===== src/rtl/mem_port_arbiter.sv =====
// mem_port_arbiter: one single-port sync memory shared by IF, LS and EXT.
// Define ARB_RR_EN for round-robin arbitration instead of LS > IF > EXT.
module mem_port_arbiter #(
  parameter int ADDR_W  = 32,
  parameter int MEM_LAT = 1,
  parameter int CNT_W   = 4
) (
  input  logic              clk,
  input  logic              rst,
  input  logic              if_req,
  input  logic [ADDR_W-1:0] if_addr,
  output logic              if_gnt,
  output logic              if_done,
  input  logic              ls_req,
  input  logic              ls_we,
  input  logic [3:0]        ls_be,
  input  logic [ADDR_W-1:0] ls_addr,
  input  logic [31:0]       ls_wdata,
  output logic              ls_gnt,
  output logic              ls_done,
  input  logic              ext_req,
  input  logic              ext_we,
  input  logic [3:0]        ext_be,
  input  logic [ADDR_W-1:0] ext_addr,
  input  logic [31:0]       ext_wdata,
  output logic              ext_gnt,
  output logic              ext_done,
  output logic [31:0]       rdata,
  output logic              mem_en,
  output logic              mem_we,
  output logic [3:0]        mem_be,
  output logic [ADDR_W-1:0] mem_addr,
  output logic [31:0]       mem_wdata,
  input  logic [31:0]       mem_rdata,
  output logic              busy,
  output logic [1:0]        owner
);

  typedef enum logic [1:0] {IDLE, ISSUE, WAIT, DONE} state_t;

  localparam logic [1:0] O_NONE = 2'd0;
  localparam logic [1:0] O_IF   = 2'd1;
  localparam logic [1:0] O_LS   = 2'd2;
  localparam logic [1:0] O_EXT  = 2'd3;

  state_t           state;
  logic [CNT_W-1:0] cnt;
  logic [1:0]       win;

`ifdef ARB_RR_EN
  // ptr names the requester the search starts from
  logic [1:0] ptr;

  function automatic logic [1:0] after(input logic [1:0] o);
    logic [1:0] n;
    unique case (o)
      O_LS:    n = O_IF;
      O_IF:    n = O_EXT;
      default: n = O_LS;
    endcase
    return n;
  endfunction

  always_comb begin
    win = O_NONE;
    unique case (ptr)
      O_IF: begin
        if (if_req)       win = O_IF;
        else if (ext_req) win = O_EXT;
        else if (ls_req)  win = O_LS;
      end
      O_EXT: begin
        if (ext_req)     win = O_EXT;
        else if (ls_req) win = O_LS;
        else if (if_req) win = O_IF;
      end
      default: begin
        if (ls_req)       win = O_LS;
        else if (if_req)  win = O_IF;
        else if (ext_req) win = O_EXT;
      end
    endcase
  end
`else
  always_comb begin
    win = O_NONE;
    if (ls_req)       win = O_LS;
    else if (if_req)  win = O_IF;
    else if (ext_req) win = O_EXT;
  end
`endif

  always_ff @(posedge clk) begin
    if (!rst) begin
      state     <= IDLE;
      cnt       <= '0;
      if_gnt    <= 1'b0;
      if_done   <= 1'b0;
      ls_gnt    <= 1'b0;
      ls_done   <= 1'b0;
      ext_gnt   <= 1'b0;
      ext_done  <= 1'b0;
      rdata     <= '0;
      mem_en    <= 1'b0;
      mem_we    <= 1'b0;
      mem_be    <= '0;
      mem_addr  <= '0;
      mem_wdata <= '0;
      busy      <= 1'b0;
      owner     <= O_NONE;
`ifdef ARB_RR_EN
      ptr       <= O_LS;
`endif
    end else begin
      if_gnt   <= 1'b0;
      ls_gnt   <= 1'b0;
      ext_gnt  <= 1'b0;
      if_done  <= 1'b0;
      ls_done  <= 1'b0;
      ext_done <= 1'b0;
      mem_en   <= 1'b0;
      mem_we   <= 1'b0;
      mem_be   <= '0;
      unique case (state)
        IDLE, DONE: begin
          if (win != O_NONE) begin
            state  <= ISSUE;
            busy   <= 1'b1;
            owner  <= win;
            mem_en <= 1'b1;
`ifdef ARB_RR_EN
            ptr    <= after(win);
`endif
            unique case (win)
              O_IF: begin
                if_gnt    <= 1'b1;
                mem_addr  <= if_addr;
                mem_wdata <= '0;
              end
              O_LS: begin
                ls_gnt    <= 1'b1;
                mem_we    <= ls_we;
                mem_be    <= ls_be;
                mem_addr  <= ls_addr;
                mem_wdata <= ls_wdata;
              end
              default: begin
                ext_gnt   <= 1'b1;
                mem_we    <= ext_we;
                mem_be    <= ext_be;
                mem_addr  <= ext_addr;
                mem_wdata <= ext_wdata;
              end
            endcase
          end else begin
            state <= IDLE;
            busy  <= 1'b0;
            owner <= O_NONE;
          end
        end
        ISSUE: begin
          state <= WAIT;
          cnt   <= CNT_W'(MEM_LAT);
        end
        WAIT: begin
          cnt <= cnt - CNT_W'(1);
          if (cnt == CNT_W'(1)) begin
            state    <= DONE;
            rdata    <= mem_rdata;
            if_done  <= (owner == O_IF);
            ls_done  <= (owner == O_LS);
            ext_done <= (owner == O_EXT);
          end
        end
        default: state <= IDLE;
      endcase
    end
  end

endmodule

===== config.mk =====
export PLATFORM = ihp-sg13g2
export DESIGN_NAME = mem_port_arbiter
export DESIGN_NICKNAME = d
export VERILOG_FILES = /design/src/rtl/mem_port_arbiter.sv
export SDC_FILE = /design/constraint.sdc
export NUM_CORES = 1
export LEC_CHECK = 0
export BUFFER_PORTS_ARGS = -buffer_cell sg13g2_buf_2
export CAP_MARGIN = 25
export CORE_ASPECT_RATIO = 0.75
export CORE_UTILIZATION = 40
export CTS_BUF_LIST = sg13g2_buf_8
export DETAILED_ROUTE_END_ITERATION = 12
export HOLD_SLACK_MARGIN = 0.12
export PLACE_DENSITY = 0.78
export SYNTH_ARGS = -nofsm -noshare
export SYNTH_HDL_FRONTEND = slang
export SYNTH_SLANG_ARGS = --single-unit

===== constraint.sdc =====
create_clock -name clk -period 1 [get_ports clk]
set_input_delay 0.15 -clock clk [delete_from_list [all_inputs] [get_ports clk]]
set_output_delay 0.15 -clock clk [all_outputs]
set_load 0.1 [all_outputs]

==> impl_metrics.sql, run 1 <==
INSERT INTO impl_metrics (metric_group, metric, value, unit) VALUES
('outcome', 'run_status', 'finished, violations left', ''),
('outcome', 'violations_in_the_final_reports', 'fanout limit, setup timing', ''),
('placed_design', 'detailed_place.area', '0.0150', 'mm²'),
('worst_setup_path', 'critPathLaunchType', 'flip-flop', ''),
('drt', 'vias_per_instance', '5.25', ''),
('pwr', 'power.density_cell_area', '1330', 'mW/mm²'),
('timing', 'drv_fanout', '1', ''),
('yosys', 'syn-cell-area', '0.0104', 'mm²'),
('yosys', 'synth_seq_area_share', '54.9', '%'),
('yosys', 'yosysUniqueCellTypes', '31', ''),
('clock_tree', 'clkLatencyLatePin', '0.30', 'ns'),
('floorplan', 'row_count', '36', ''),
('floorplan', 'total_number_of_tap_cells', '0', ''),
('grt', 'global_route.peak_usage_layer', 'Metal2', ''),
('yosys', 'synthMostInstantiatedCell', 'sg13g2_dfrbpq_1', ''),
('timing', 'clock-skew-final', '0.00903', 'ns'),
('cells_and_area', 'final_cell_area', '0.0184', 'mm²'),
('floorplan', 'die_height', '175', 'µm'),
('drt', 'wl_metal2', '19500', 'µm'),
('placed_design', 'portBuffers', '317', ''),
('job', 'max_cap_viols', '0', ''),
('worst_setup_path', 'critical_path.cell_chain', 'xnor2_1, and2_2, nand2_2, buf_4, buf_8, buf_4, o21ai_1', ''),
('placed_design', 'dp_cells', '1041', ''),
('grt', 'antenna_found_initial', '0', ''),
('grt', 'number_of_global_route_vias_before_repair', '6703', ''),
('pwr', 'p_leak', '626', 'nW'),
('cells_and_area', 'n_antenna_cell', '0', ''),
('worst_setup_path', 'setup.worst_path.class', 'reg -> reg', ''),
('clock_tree', 'cts_root_buf', 'sg13g2_buf_8', ''),
('floorplan', 'floorplan.initialDensity', '41.2', '%'),
('worst_hold_path', 'worstHoldPathType', 'in -> reg', ''),
('clock_tree', 'tritoncts', 'done', ''),
('timing', 'worst_slew_margin_rel', '90.3', '%'),
('cells_and_area', 'share_of_post_route_cells_with_drive_strength_above_1', '36.0', '%'),
('timing', 'setup_violations', '47', ''),
('drt', 'wl_metal4', '1590', 'µm'),
('drt', 'first_iter_violations', '480', ''),
('grt', 'grt_overflow_total', '0', ''),
('worst_setup_path', 'critPathMaxFanout', '8', ''),
('cells_and_area', 'stdcell_count', '1219', ''),
('timing', 'timing_worst_slew_pin_value', '0.243', 'ns'),
('clock_tree', 'cts_inserted_buffers', '49', ''),
('yosys', 'yosysTopAreaCell', 'sg13g2_dfrbpq_1', ''),
('yosys', 'synthesis.yosys.warnings', '1', ''),
('timing', 'unrepaired_setup_endpoints_after_global_routing', 'yes', ''),
('grt', 'global_route.usage.metal4', '0.885', '%'),
('clock_tree', 'worst_setup_hold_path_clk_slew', '0.02', 'ns'),
('worst_setup_path', 'cpMostUsedCell', 'sg13g2_buf_4', ''),
('drt', 'post_drt_wl_per_cell', '28.7', 'µm'),
('yosys', 'netlist_top_cells_area', 'sg13g2_dfrbpq_1, sg13g2_mux2_1, sg13g2_o21ai_1, sg13g2_a221oi_1, sg13g2_nor2_1', ''),
('grt', 'grt_first_pass_wirelength', '50500', 'µm'),
('yosys', 'synth.ff_latch_count', '117', ''),
('cells_and_area', 'utilization', '72.5', '%'),
('yosys', 'synthCells', '555', ''),
('drt', 'metal3RoutedLength', '13900', 'µm'),
('drt', 'post-route-drc-count', '0', ''),
('grt', 'maximum_number_of_pins_on_one_net_before_global_route_repair', '17', ''),
('floorplan', 'fp.coreArea', '0.0253', 'mm²'),
('floorplan', 'design.die.area', '0.0388', 'mm²'),
('timing', 'setup_slack', '-0.0567', 'ns'),
('cells_and_area', 'area_growth', '75.9', '%'),
('yosys', 'synthesis.area_per_instance', '18.8', 'µm²'),
('timing', 'timing_hold_violations_final', '0', ''),
('clock_tree', 'max_clock_buf_depth', '3', ''),
('placed_design', 'gp_routability_congestion', '0.609', ''),
('placed_design', 'dp_hpwl', '24100', 'µm'),
('worst_setup_path', 'cp_slowest_cell', 'sg13g2_dfrbpq_2', ''),
('floorplan', 'die_width', '222', 'µm'),
('clock_tree', 'cts_htree_levels', '5', ''),
('yosys', 'netlist_top_cells_count', 'sg13g2_dfrbpq_1, sg13g2_mux2_1, sg13g2_o21ai_1', ''),
('cells_and_area', 'fillers', '1065', '');
## stage by stage
stage / hold WS [ns] / total power [mW]
3_3_place_gp: 0.275 / 18.0
4_1_cts: 0.109 / 23.9
2_1_floorplan: 0.264 / 15.3
6_report: 0.128 / 24.4
3_5_place_dp: 0.282 / 18.2
5_1_grt: 0.122 / 25.3
## worst min-delay path: cells and delay by family
kind / cells / cell delay, ns
AO/OA/AOI/OAI: 1 / 0.13
buffers and inverters: 1 / 0.06
AND/OR/NAND/NOR: 1 / 0.05
## where the power goes
group          switching (mW)  total (mW)  internal (mW)
clock                    1.72        5.33           3.61
sequential              0.471        8.70           8.23
combinational            6.95        10.4           3.44
total                    9.15        24.4           15.3
## cell type report
type / instances / area (µm²) / share of cell area [%]
Timing Repair Buffer: 541 / 6320 / 34.4
Sequential cell: 117 / 5740 / 31.2
Clock buffer: 49 / 1160 / 6.29
Inverter: 4 / 21.8 / 0.119
Multi-Input combinational cell: 380 / 4230 / 23.0
Clock inverter: 11 / 59.9 / 0.326
Tie cell: 117 / 849 / 4.62
## layout by cell type (no fill, tap or decap)
cell type / count
sg13g2_buf_2: 337
sg13g2_tiehi: 117
sg13g2_dfrbpq_1: 115
sg13g2_dlygate4sd3_1: 110
sg13g2_buf_8: 79
sg13g2_mux2_1: 66
sg13g2_o21ai_1: 66
sg13g2_buf_1: 49
sg13g2_nor2_1: 45
sg13g2_nand2b_1: 35
sg13g2_nand3_1: 34
sg13g2_and2_1: 34
sg13g2_a221oi_1: 32
sg13g2_nor3_1: 32
sg13g2_inv_1: 15
sg13g2_buf_4: 9
sg13g2_buf_16: 6
sg13g2_a21oi_1: 5
sg13g2_a22oi_1: 5
sg13g2_nor3_2: 4
sg13g2_nand2_1: 3
sg13g2_and4_1: 3
sg13g2_xnor2_1: 2
sg13g2_nand4_1: 2
sg13g2_nor2b_1: 2
sg13g2_nor4_1: 2
sg13g2_dfrbpq_2: 2
sg13g2_or3_1: 1
sg13g2_and2_2: 1
sg13g2_nand2_2: 1
sg13g2_xor2_1: 1
sg13g2_nand3b_1: 1
sg13g2_a21o_1: 1
sg13g2_or2_1: 1
sg13g2_and3_1: 1
## logic make-up after synthesis
kind of cell	count (synthesis)	share of synthesized area, %
and+or+nand+nor	202	17.1
AOI/OAI and AO/OA	109	11.3
DFF	117	54.9
other	1	0.0695
xor gates and xnor gates	3	0.417
buffers and inverters	57	4.78
muxes	66	11.5
## per-layer routing
layer	vias up	share of wire, %
Metal4	3	4.5
Metal2	2895	56
Metal1	3284	-
Metal3	218	40
Metal5	-	0.060
## path summary, 6_finish.rpt
check,depth (start not counted),slack [ns],end,start
setup / recovery,7,-0.06,mem_addr[16],state[1]
hold / removal,3,0.13,mem_wdata[12],ext_wdata[12]
hold reg to reg,2,0.29,mem_addr[3],mem_addr[3]
setup reg to reg,7,-0.06,mem_addr[16],state[1]
## state kept, by name, summed over array words and instances, names as in the netlist
name,cells
rdata,32
mem_addr,32
mem_we,1
mem_be,4
state,2
ext_done,1
ls_done,1
mem_en,1
ext_gnt,1
cnt,4
if_done,1
ls_gnt,1
busy,1
owner,2
mem_wdata,32
if_gnt,1
## repair_timing
action,4_1_cts,5_1_grt
setup buffers,4,4
endpoints found under the setup margin,69,106
pin swaps,8,24
resized for setup,12,22
hold buffers,107,3
hold endpoints to repair,83,3
No activity file was read; power rests on OpenSTA's default activity.
==> inputs of run 2 (changes only) <==
--- a/config.mk
+++ b/config.mk
@@ -5,14 +5,15 @@
 export SDC_FILE = /design/constraint.sdc
 export NUM_CORES = 1
 export LEC_CHECK = 0
-export BUFFER_PORTS_ARGS = -buffer_cell sg13g2_buf_2
 export CAP_MARGIN = 25
 export CORE_ASPECT_RATIO = 0.75
 export CORE_UTILIZATION = 40
 export CTS_BUF_LIST = sg13g2_buf_8
 export DETAILED_ROUTE_END_ITERATION = 12
+export DONT_BUFFER_PORTS = 1
 export HOLD_SLACK_MARGIN = 0.12
-export PLACE_DENSITY = 0.78
+export PLACE_DENSITY = 0.63
+export SETUP_SLACK_MARGIN = 0.5
 export SYNTH_ARGS = -nofsm -noshare
 export SYNTH_HDL_FRONTEND = slang
 export SYNTH_SLANG_ARGS = --single-unit
==> run 2 against run 1 <==
The flow finishes with violations (hold timing, fanout limit, setup timing). Total power up 25%. Clock skew increased by 0.0022 ns. Routed wire length increased by 0.65%. Final cell count fell by 21%. Setup slack lost 0.11 ns. Design area increased by 3.9%. Register-to-register slack got worse by 0.11 ns. Sequential power is 13% higher. First-iteration DRC count is 7.1% lower. Critical endpoint is now mem_wdata[24]. Highest routed layer is now Metal4.
==> impl_metrics.sql, run 2 (same netlist as run 1, synthesis figures left out) <==
INSERT INTO impl_metrics (metric_group, metric, value, unit) VALUES
('outcome', 'run_status', 'finished, violations left', ''),
('outcome', 'violations_in_the_final_reports', 'hold timing, fanout limit, setup timing', ''),
('grt', 'global_route.usage.metal4', '0.235', '%'),
('drt', 'first_iter_violations', '446', ''),
('pwr', 'switching_share', '34.3', '%'),
('worst_setup_path', 'cpMostUsedCell', 'sg13g2_buf_1', ''),
('grt', 'grt_first_pass_wirelength', '47300', 'µm'),
('timing', 'maxSlewViolCount', '0', ''),
('drt', 'vias_per_instance', '5.92', ''),
('worst_setup_path', 'cpPeakStageDelay', '0.19', 'ns'),
('cells_and_area', 'num-nets-final', '1158', ''),
('cells_and_area', 'final_cell_area', '0.0191', 'mm²'),
('pwr', 'p_leak', '672', 'nW'),
('floorplan', 'design.die.area', '0.0388', 'mm²'),
('pwr', 'power.net_switching', '10.5', 'mW'),
('floorplan', 'row_count', '36', ''),
('floorplan', 'fp.coreArea', '0.0253', 'mm²'),
('cells_and_area', 'stdcell_count', '960', ''),
('timing', 'hold_ws', '-0.0625', 'ns'),
('drt', 'vias', '5681', ''),
('timing', 'layout_min_cycle_time', '1.16', 'ns'),
('cells_and_area', 'utilization', '75.3', '%'),
('pwr', 'total_power', '30.5', 'mW'),
('grt', 'global_route.peak_usage_layer', 'Metal2', ''),
('grt', 'metal3_routing_resource_usage_after_global_routing', '15.1', '%'),
('cells_and_area', 'fillers', '887', ''),
('timing', 'final_min_period_over_clock_period', '116', '%'),
('placed_design', 'gp_routability_congestion', '0.611', ''),
('floorplan', 'floorplan.initialDensity', '41.2', '%'),
('grt', 'grt_overflow_total', '0', ''),
('worst_setup_path', 'setup.worst_path.class', 'reg -> reg', ''),
('timing', 'clock-skew-final', '0.0113', 'ns'),
('grt', 'maximum_number_of_pins_on_one_net_before_global_route_repair', '109', ''),
('floorplan', 'die_width', '222', 'µm'),
('job', 'max_cap_viols', '0', ''),
('timing', 'unrepaired_setup_endpoints_after_global_routing', 'yes', ''),
('worst_setup_path', 'critPathMaxFanout', '6', ''),
('clock_tree', 'worst_setup_hold_path_clk_slew', '0.03', 'ns'),
('clock_tree', 'cts_root_buf', 'sg13g2_buf_8', ''),
('timing', 'fin_tns_setup', '-4.97', 'ns'),
('cells_and_area', 'n_antenna_cell', '0', ''),
('clock_tree', 'tritoncts', 'done', ''),
('cells_and_area', 'share_of_post_route_cells_with_drive_strength_above_1', '37.5', '%'),
('pwr', 'p_comb_share', '50.2', '%'),
('drt', 'drtAntennaViolNets', '0', ''),
('drt', 'post-route-drc-count', '0', ''),
('cells_and_area', 'area_growth', '82.8', '%'),
('pwr', 'pwr-share-clk', '17.7', '%'),
('timing', 'worst_slew_margin_rel', '90.4', '%'),
('grt', 'antenna_found_initial', '0', ''),
('timing', 'setup_violations', '98', ''),
('clock_tree', 'cts_htree_levels', '5', ''),
('clock_tree', 'max_clock_buf_depth', '3', ''),
('drt', 'post_drt_wl_per_cell', '36.7', 'µm'),
('grt', 'number_of_global_route_vias_before_repair', '5786', ''),
('floorplan', 'die_height', '175', 'µm'),
('worst_setup_path', 'critPathLaunchType', 'flip-flop', ''),
('clock_tree', 'cts_inserted_buffers', '49', ''),
('grt', 'grt.total_usage', '10.9', '%'),
('timing', 'drv_fanout', '1', ''),
('worst_setup_path', 'cp_slowest_cell', 'sg13g2_dfrbpq_2', ''),
('drt', 'detail_route.first_pass.iterations', '5', ''),
('clock_tree', 'clkLatencyLatePin', '0.31', 'ns'),
('clock_tree', 'clock_sink_count', '117', ''),
('cells_and_area', 'top_regs', 'mem_addr x32, mem_wdata x32, rdata x32', ''),
('timing', 'clock.fmax', '0.859', 'GHz'),
('grt', 'grtUsagemetal2', '29.8', '%'),
('pwr', 'power.density_cell_area', '1600', 'mW/mm²'),
('placed_design', 'dp_cells', '783', ''),
('clock_tree', 'cts_hold_repair.buffers', '10', ''),
('worst_setup_path', 'worst_setup_path_end_kind', 'flip-flop', ''),
('pwr', 'ir_drop', '0.0272', 'V'),
('floorplan', 'ioPinCount', '318', ''),
('placed_design', 'detailed_place.area', '0.0129', 'mm²'),
('worst_hold_path', 'worstHoldPathType', 'in -> reg', ''),
('drt', 'detailed_route_wl', '35200', 'µm'),
('cells_and_area', 'layout_common_cells', 'sg13g2_tiehi, sg13g2_buf_1, sg13g2_dfrbpq_2', ''),
('placed_design', 'dp_hpwl', '21300', 'µm'),
('pwr', 'power_report.internal_total', '20.0', 'mW'),
('cells_and_area', 'layout.cells.most_common', 'sg13g2_tiehi', ''),
('worst_setup_path', 'worst-endpoint-arrival', '1.30', 'ns'),
('placed_design', 'portBuffers', '0', ''),
('placed_design', 'dp_worst_setup_slack', '-0.0821', 'ns'),
('worst_setup_path', 'critical_path_required', '1.14', 'ns'),
('floorplan', 'total_number_of_tap_cells', '0', ''),
('timing', 'timing_hold_violations_final', '64', ''),
('timing', 'timing_worst_slew_pin_value', '0.240', 'ns'),
('pwr', 'power.share.sequential', '32.1', '%'),
('worst_setup_path', 'critical_path.cell_chain', 'xnor2_1, and2_2, buf_1, buf_8, buf_1, nor2_1, nor3_1', ''),
('timing', 'setup_slack', '-0.164', 'ns');
-- run 2: path summary, 6_finish.rpt --
check                                  start       endpoint  slack, ns  cells after the start
worst max-delay path                state[1]  mem_wdata[24]      -0.16                      7
worst min-delay path                     rst      rdata[27]      -0.06                      1
worst max register to register      state[1]  mem_wdata[24]      -0.16                      7
worst min register to register  mem_addr[16]   mem_addr[16]       0.32                      2
-- run 2: routing by layer --
metal / up-vias / routed length, µm / part of all wire [%]
Metal5: - / 0 / 0
Metal4: 0 / 1050 / 3.0
Metal3: 146 / 13000 / 37
Metal2: 2765 / 21200 / 60
Metal1: 2770 / - / -
-- run 2: repair_timing --
item / in CTS / in global routing
resized for setup: 313 / 67
pin swaps: 34 / 27
setup endpoints to repair: 228 / 228
setup buffers: 62 / 45
hold endpoints to repair: 111 / 108
-- run 2: critical path, delay by kind of cell, from the launching register on --
| family | cells | cell delay [ns] |
|---|---|---|
| and+or+nand+nor | 3 | 0.37 |
| buffers and inverters | 3 | 0.26 |
| DFF | 1 | 0.19 |
| xor gates and xnor gates | 1 | 0.16 |
-- run 2: cell type report --
type	instances	area, µm²	share of cell area (%)
Clock buffer	49	1160	6.05
Clock inverter	11	59.9	0.314
Inverter	4	27.2	0.143
Multi-Input combinational cell	380	4400	23.1
Sequential cell	117	5940	31.1
Tie cell	117	849	4.45
Timing Repair Buffer	282	6660	34.9
-- run 2: power groups by stage --
stage	Combinational, mW	Sequential, mW	Clock [mW]
after CTS	13.3	9.61	5.36
after detailed placement	8.77	9.24	0
after global placement	8.65	9.18	0
after global routing	15.8	9.91	5.72
after floorplan	2.47	13.2	0
final	15.3	9.80	5.40
==> inputs of run 3 (changes only) <==
--- a/config.mk
+++ b/config.mk
@@ -13,6 +13,7 @@
 export DONT_BUFFER_PORTS = 1
 export HOLD_SLACK_MARGIN = 0.12
 export PLACE_DENSITY = 0.63
+export REMOVE_ABC_BUFFERS = 1
 export SETUP_SLACK_MARGIN = 0.5
 export SYNTH_ARGS = -nofsm -noshare
 export SYNTH_HDL_FRONTEND = slang
==> run 3 against run 2 <==
The flow still finishes with violations (hold timing, fanout limit, setup timing). Register-to-register slack hardly changed. Maximum frequency is 0.16% lower. Final cell count is 3.5% higher. Global-route usage is 0.39 points higher. Die area stayed put. Count of clock-buffer cells in the layout stayed put. Total power is 3.2% higher. Sequential power is 2% lower. Utilization is 4.7 points higher. Largest cell class unchanged.
==> impl_metrics.sql, run 3 (same netlist as run 1, synthesis figures left out) <==
INSERT INTO impl_metrics (metric_group, metric, value, unit) VALUES
('worst_setup_path', 'critical_path.top_delay_family', 'buffers and inverters', ''),
('placed_design', 'dp_hpwl', '20600', 'µm'),
('floorplan', 'total_number_of_tap_cells', '0', ''),
('timing', 'final_min_period_over_clock_period', '117', '%'),
('clock_tree', 'clkLatencyLatePin', '0.30', 'ns'),
('timing', 'timing_worst_slew_pin_value', '0.277', 'ns'),
('worst_setup_path', 'crit_buf_inv', '6', ''),
('clock_tree', 'tritoncts', 'done', ''),
('cells_and_area', 'ff_latch_area', '0.00593', 'mm²'),
('timing', 'unrepaired_setup_endpoints_after_global_routing', 'yes', ''),
('cells_and_area', 'layout_common_cells', 'sg13g2_buf_1, sg13g2_buf_16, sg13g2_tiehi', ''),
('cells_and_area', 'fillers', '781', ''),
('drt', 'drtAntennaViolNets', '0', ''),
('worst_setup_path', 'cp_slowest_cell', 'sg13g2_dfrbpq_2', ''),
('cells_and_area', 'utilization', '80.1', '%'),
('clock_tree', 'cts_inserted_buffers', '49', ''),
('drt', 'detail_route.first_pass.iterations', '5', ''),
('timing', 'hold_ws', '-0.0760', 'ns'),
('drt', 'detailed_route_wl', '37700', 'µm'),
('cells_and_area', 'area_occupied_by_multi_input_gates', '0.00464', 'mm²'),
('timing', 'clock-skew-final', '0.00661', 'ns'),
('cells_and_area', 'layout.cells.most_common', 'sg13g2_buf_1', ''),
('job', 'max_cap_viols', '0', ''),
('worst_setup_path', 'critical_path_required', '1.18', 'ns'),
('cells_and_area', 'top_regs', 'mem_addr x32, mem_wdata x32, rdata x32', ''),
('timing', 'timing_hold_violations_final', '40', ''),
('timing', 'setup_slack', '-0.165', 'ns'),
('placed_design', 'gp_routability_congestion', '0.633', ''),
('floorplan', 'die_height', '175', 'µm'),
('worst_setup_path', 'critical_path.cell_chain', 'buf_1, buf_1, buf_2, buf_8, buf_1, xor2_1, buf_2, a21oi_1, nor2_1', ''),
('floorplan', 'row_count', '36', ''),
('grt', 'number_of_global_route_vias_before_repair', '5767', ''),
('timing', 'layout_min_cycle_time', '1.17', 'ns'),
('pwr', 'total_power', '31.5', 'mW'),
('pwr', 'p_leak', '635', 'nW'),
('timing', 'worst_slew_margin_rel', '89.0', '%'),
('drt', 'first_iter_violations', '434', ''),
('grt', 'grt_overflow_total', '0', ''),
('grt', 'maximum_number_of_pins_on_one_net_before_global_route_repair', '109', ''),
('clock_tree', 'cts_root_buf', 'sg13g2_buf_8', ''),
('placed_design', 'detailed_place.area', '0.0127', 'mm²'),
('drt', 'vias', '5845', ''),
('cells_and_area', 'share_of_post_route_cells_with_drive_strength_above_1', '41.6', '%'),
('outcome', 'violations_in_the_final_reports', 'hold timing, fanout limit, setup timing', ''),
('floorplan', 'design.die.area', '0.0388', 'mm²'),
('floorplan', 'die_width', '222', 'µm'),
('worst_setup_path', 'critPathMaxFanout', '4', ''),
('worst_setup_path', 'cpPeakStageDelay', '0.20', 'ns'),
('grt', 'grt_first_pass_wirelength', '48700', 'µm'),
('clock_tree', 'max_clock_buf_depth', '3', ''),
('worst_setup_path', 'critPathLaunchType', 'flip-flop', ''),
('worst_setup_path', 'worst_setup_path_end_kind', 'flip-flop', ''),
('grt', 'antenna_found_initial', '0', ''),
('worst_hold_path', 'worstHoldPathType', 'in -> reg', ''),
('timing', 'setup_violations', '112', ''),
('floorplan', 'ioPinCount', '318', ''),
('clock_tree', 'worst_setup_hold_path_clk_slew', '0.03', 'ns'),
('timing', 'maxSlewViolCount', '0', ''),
('pwr', 'power.density_cell_area', '1550', 'mW/mm²'),
('worst_setup_path', 'worst-endpoint-arrival', '1.35', 'ns'),
('cells_and_area', 'num-nets-final', '1192', ''),
('timing', 'clock.fmax', '0.858', 'GHz'),
('cells_and_area', 'area_growth', '94.3', '%'),
('cells_and_area', 'n_antenna_cell', '0', ''),
('timing', 'drv_fanout', '1', ''),
('drt', 'post-route-drc-count', '0', ''),
('placed_design', 'portBuffers', '0', ''),
('worst_setup_path', 'setup.worst_path.class', 'reg -> reg', ''),
('drt', 'vias_per_instance', '5.88', ''),
('clock_tree', 'cts_htree_levels', '5', ''),
('clock_tree', 'clock_sink_count', '117', ''),
('worst_setup_path', 'cpMostUsedCell', 'sg13g2_buf_1', ''),
('floorplan', 'floorplan.initialDensity', '41.2', '%'),
('outcome', 'run_status', 'finished, violations left', ''),
('pwr', 'ir_drop', '0.0243', 'V'),
('cells_and_area', 'final_cell_area', '0.0203', 'mm²'),
('drt', 'post_drt_wl_per_cell', '38.0', 'µm'),
('grt', 'grt.total_usage', '11.3', '%'),
('floorplan', 'fp.coreArea', '0.0253', 'mm²');
[run 3: area by class of cell]
| type | instances | share of cell area [%] |
|---|---|---|
| tie | 117 | 4.18 |
| clock inverter | 11 | 0.295 |
| multi-input combinational | 380 | 22.8 |
| inverter | 4 | 0.116 |
| sequential | 117 | 29.2 |
| timing repair buffer | 316 | 37.6 |
| clock buffer | 49 | 5.70 |
[run 3: path summary, 6_finish.rpt]
path	startpoint	endpoint	slack [ns]	cells past startpoint
max	state[1]	owner[0]	-0.17	9
min reg2reg	mem_addr[31]	mem_addr[31]	0.33	2
min	ls_req	ext_gnt	-0.08	1
max reg2reg	state[1]	owner[0]	-0.17	9
[run 3: timing repair]
action	CTS	global route
setup buffers	71	64
hold buffers	11	2
pin swaps	57	50
endpoints found under the setup margin	228	228
hold endpoints to repair	111	106
gates resized for setup	510	85
[run 3: stage by stage]
stage          setup TNS (ns)  setup slack (ns)  instances
2_1_floorplan          -67.40            -0.770        618
3_3_place_gp            -4.95            -0.103        786
3_5_place_dp            -5.67            -0.136        786
4_1_cts                -0.804           -0.0352        928
5_1_grt                -12.03            -0.207        994
6_report                -6.19            -0.165        994
[run 3: layer usage]
metal,wire length (µm),GRT usage (%)
Metal2,20900,29.7
Metal3,14900,16.4
Metal4,1890,0.471
Metal5,66,0
[run 3: power breakdown]
group / internal [mW] / switching (mW)
logic: 8.40 / 8.00
clock network: 3.61 / 1.82
registers: 8.48 / 1.16
[run 3: worst register-to-register path, stage delays in order (launching register included)]
cell	delay, ns
sg13g2_dfrbpq_2	0.20
sg13g2_buf_1	0.07
sg13g2_buf_1	0.07
sg13g2_buf_2	0.09
sg13g2_buf_8	0.08
sg13g2_buf_1	0.07
sg13g2_xor2_1	0.20
sg13g2_buf_2	0.14
sg13g2_a21oi_1	0.08
sg13g2_nor2_1	0.05
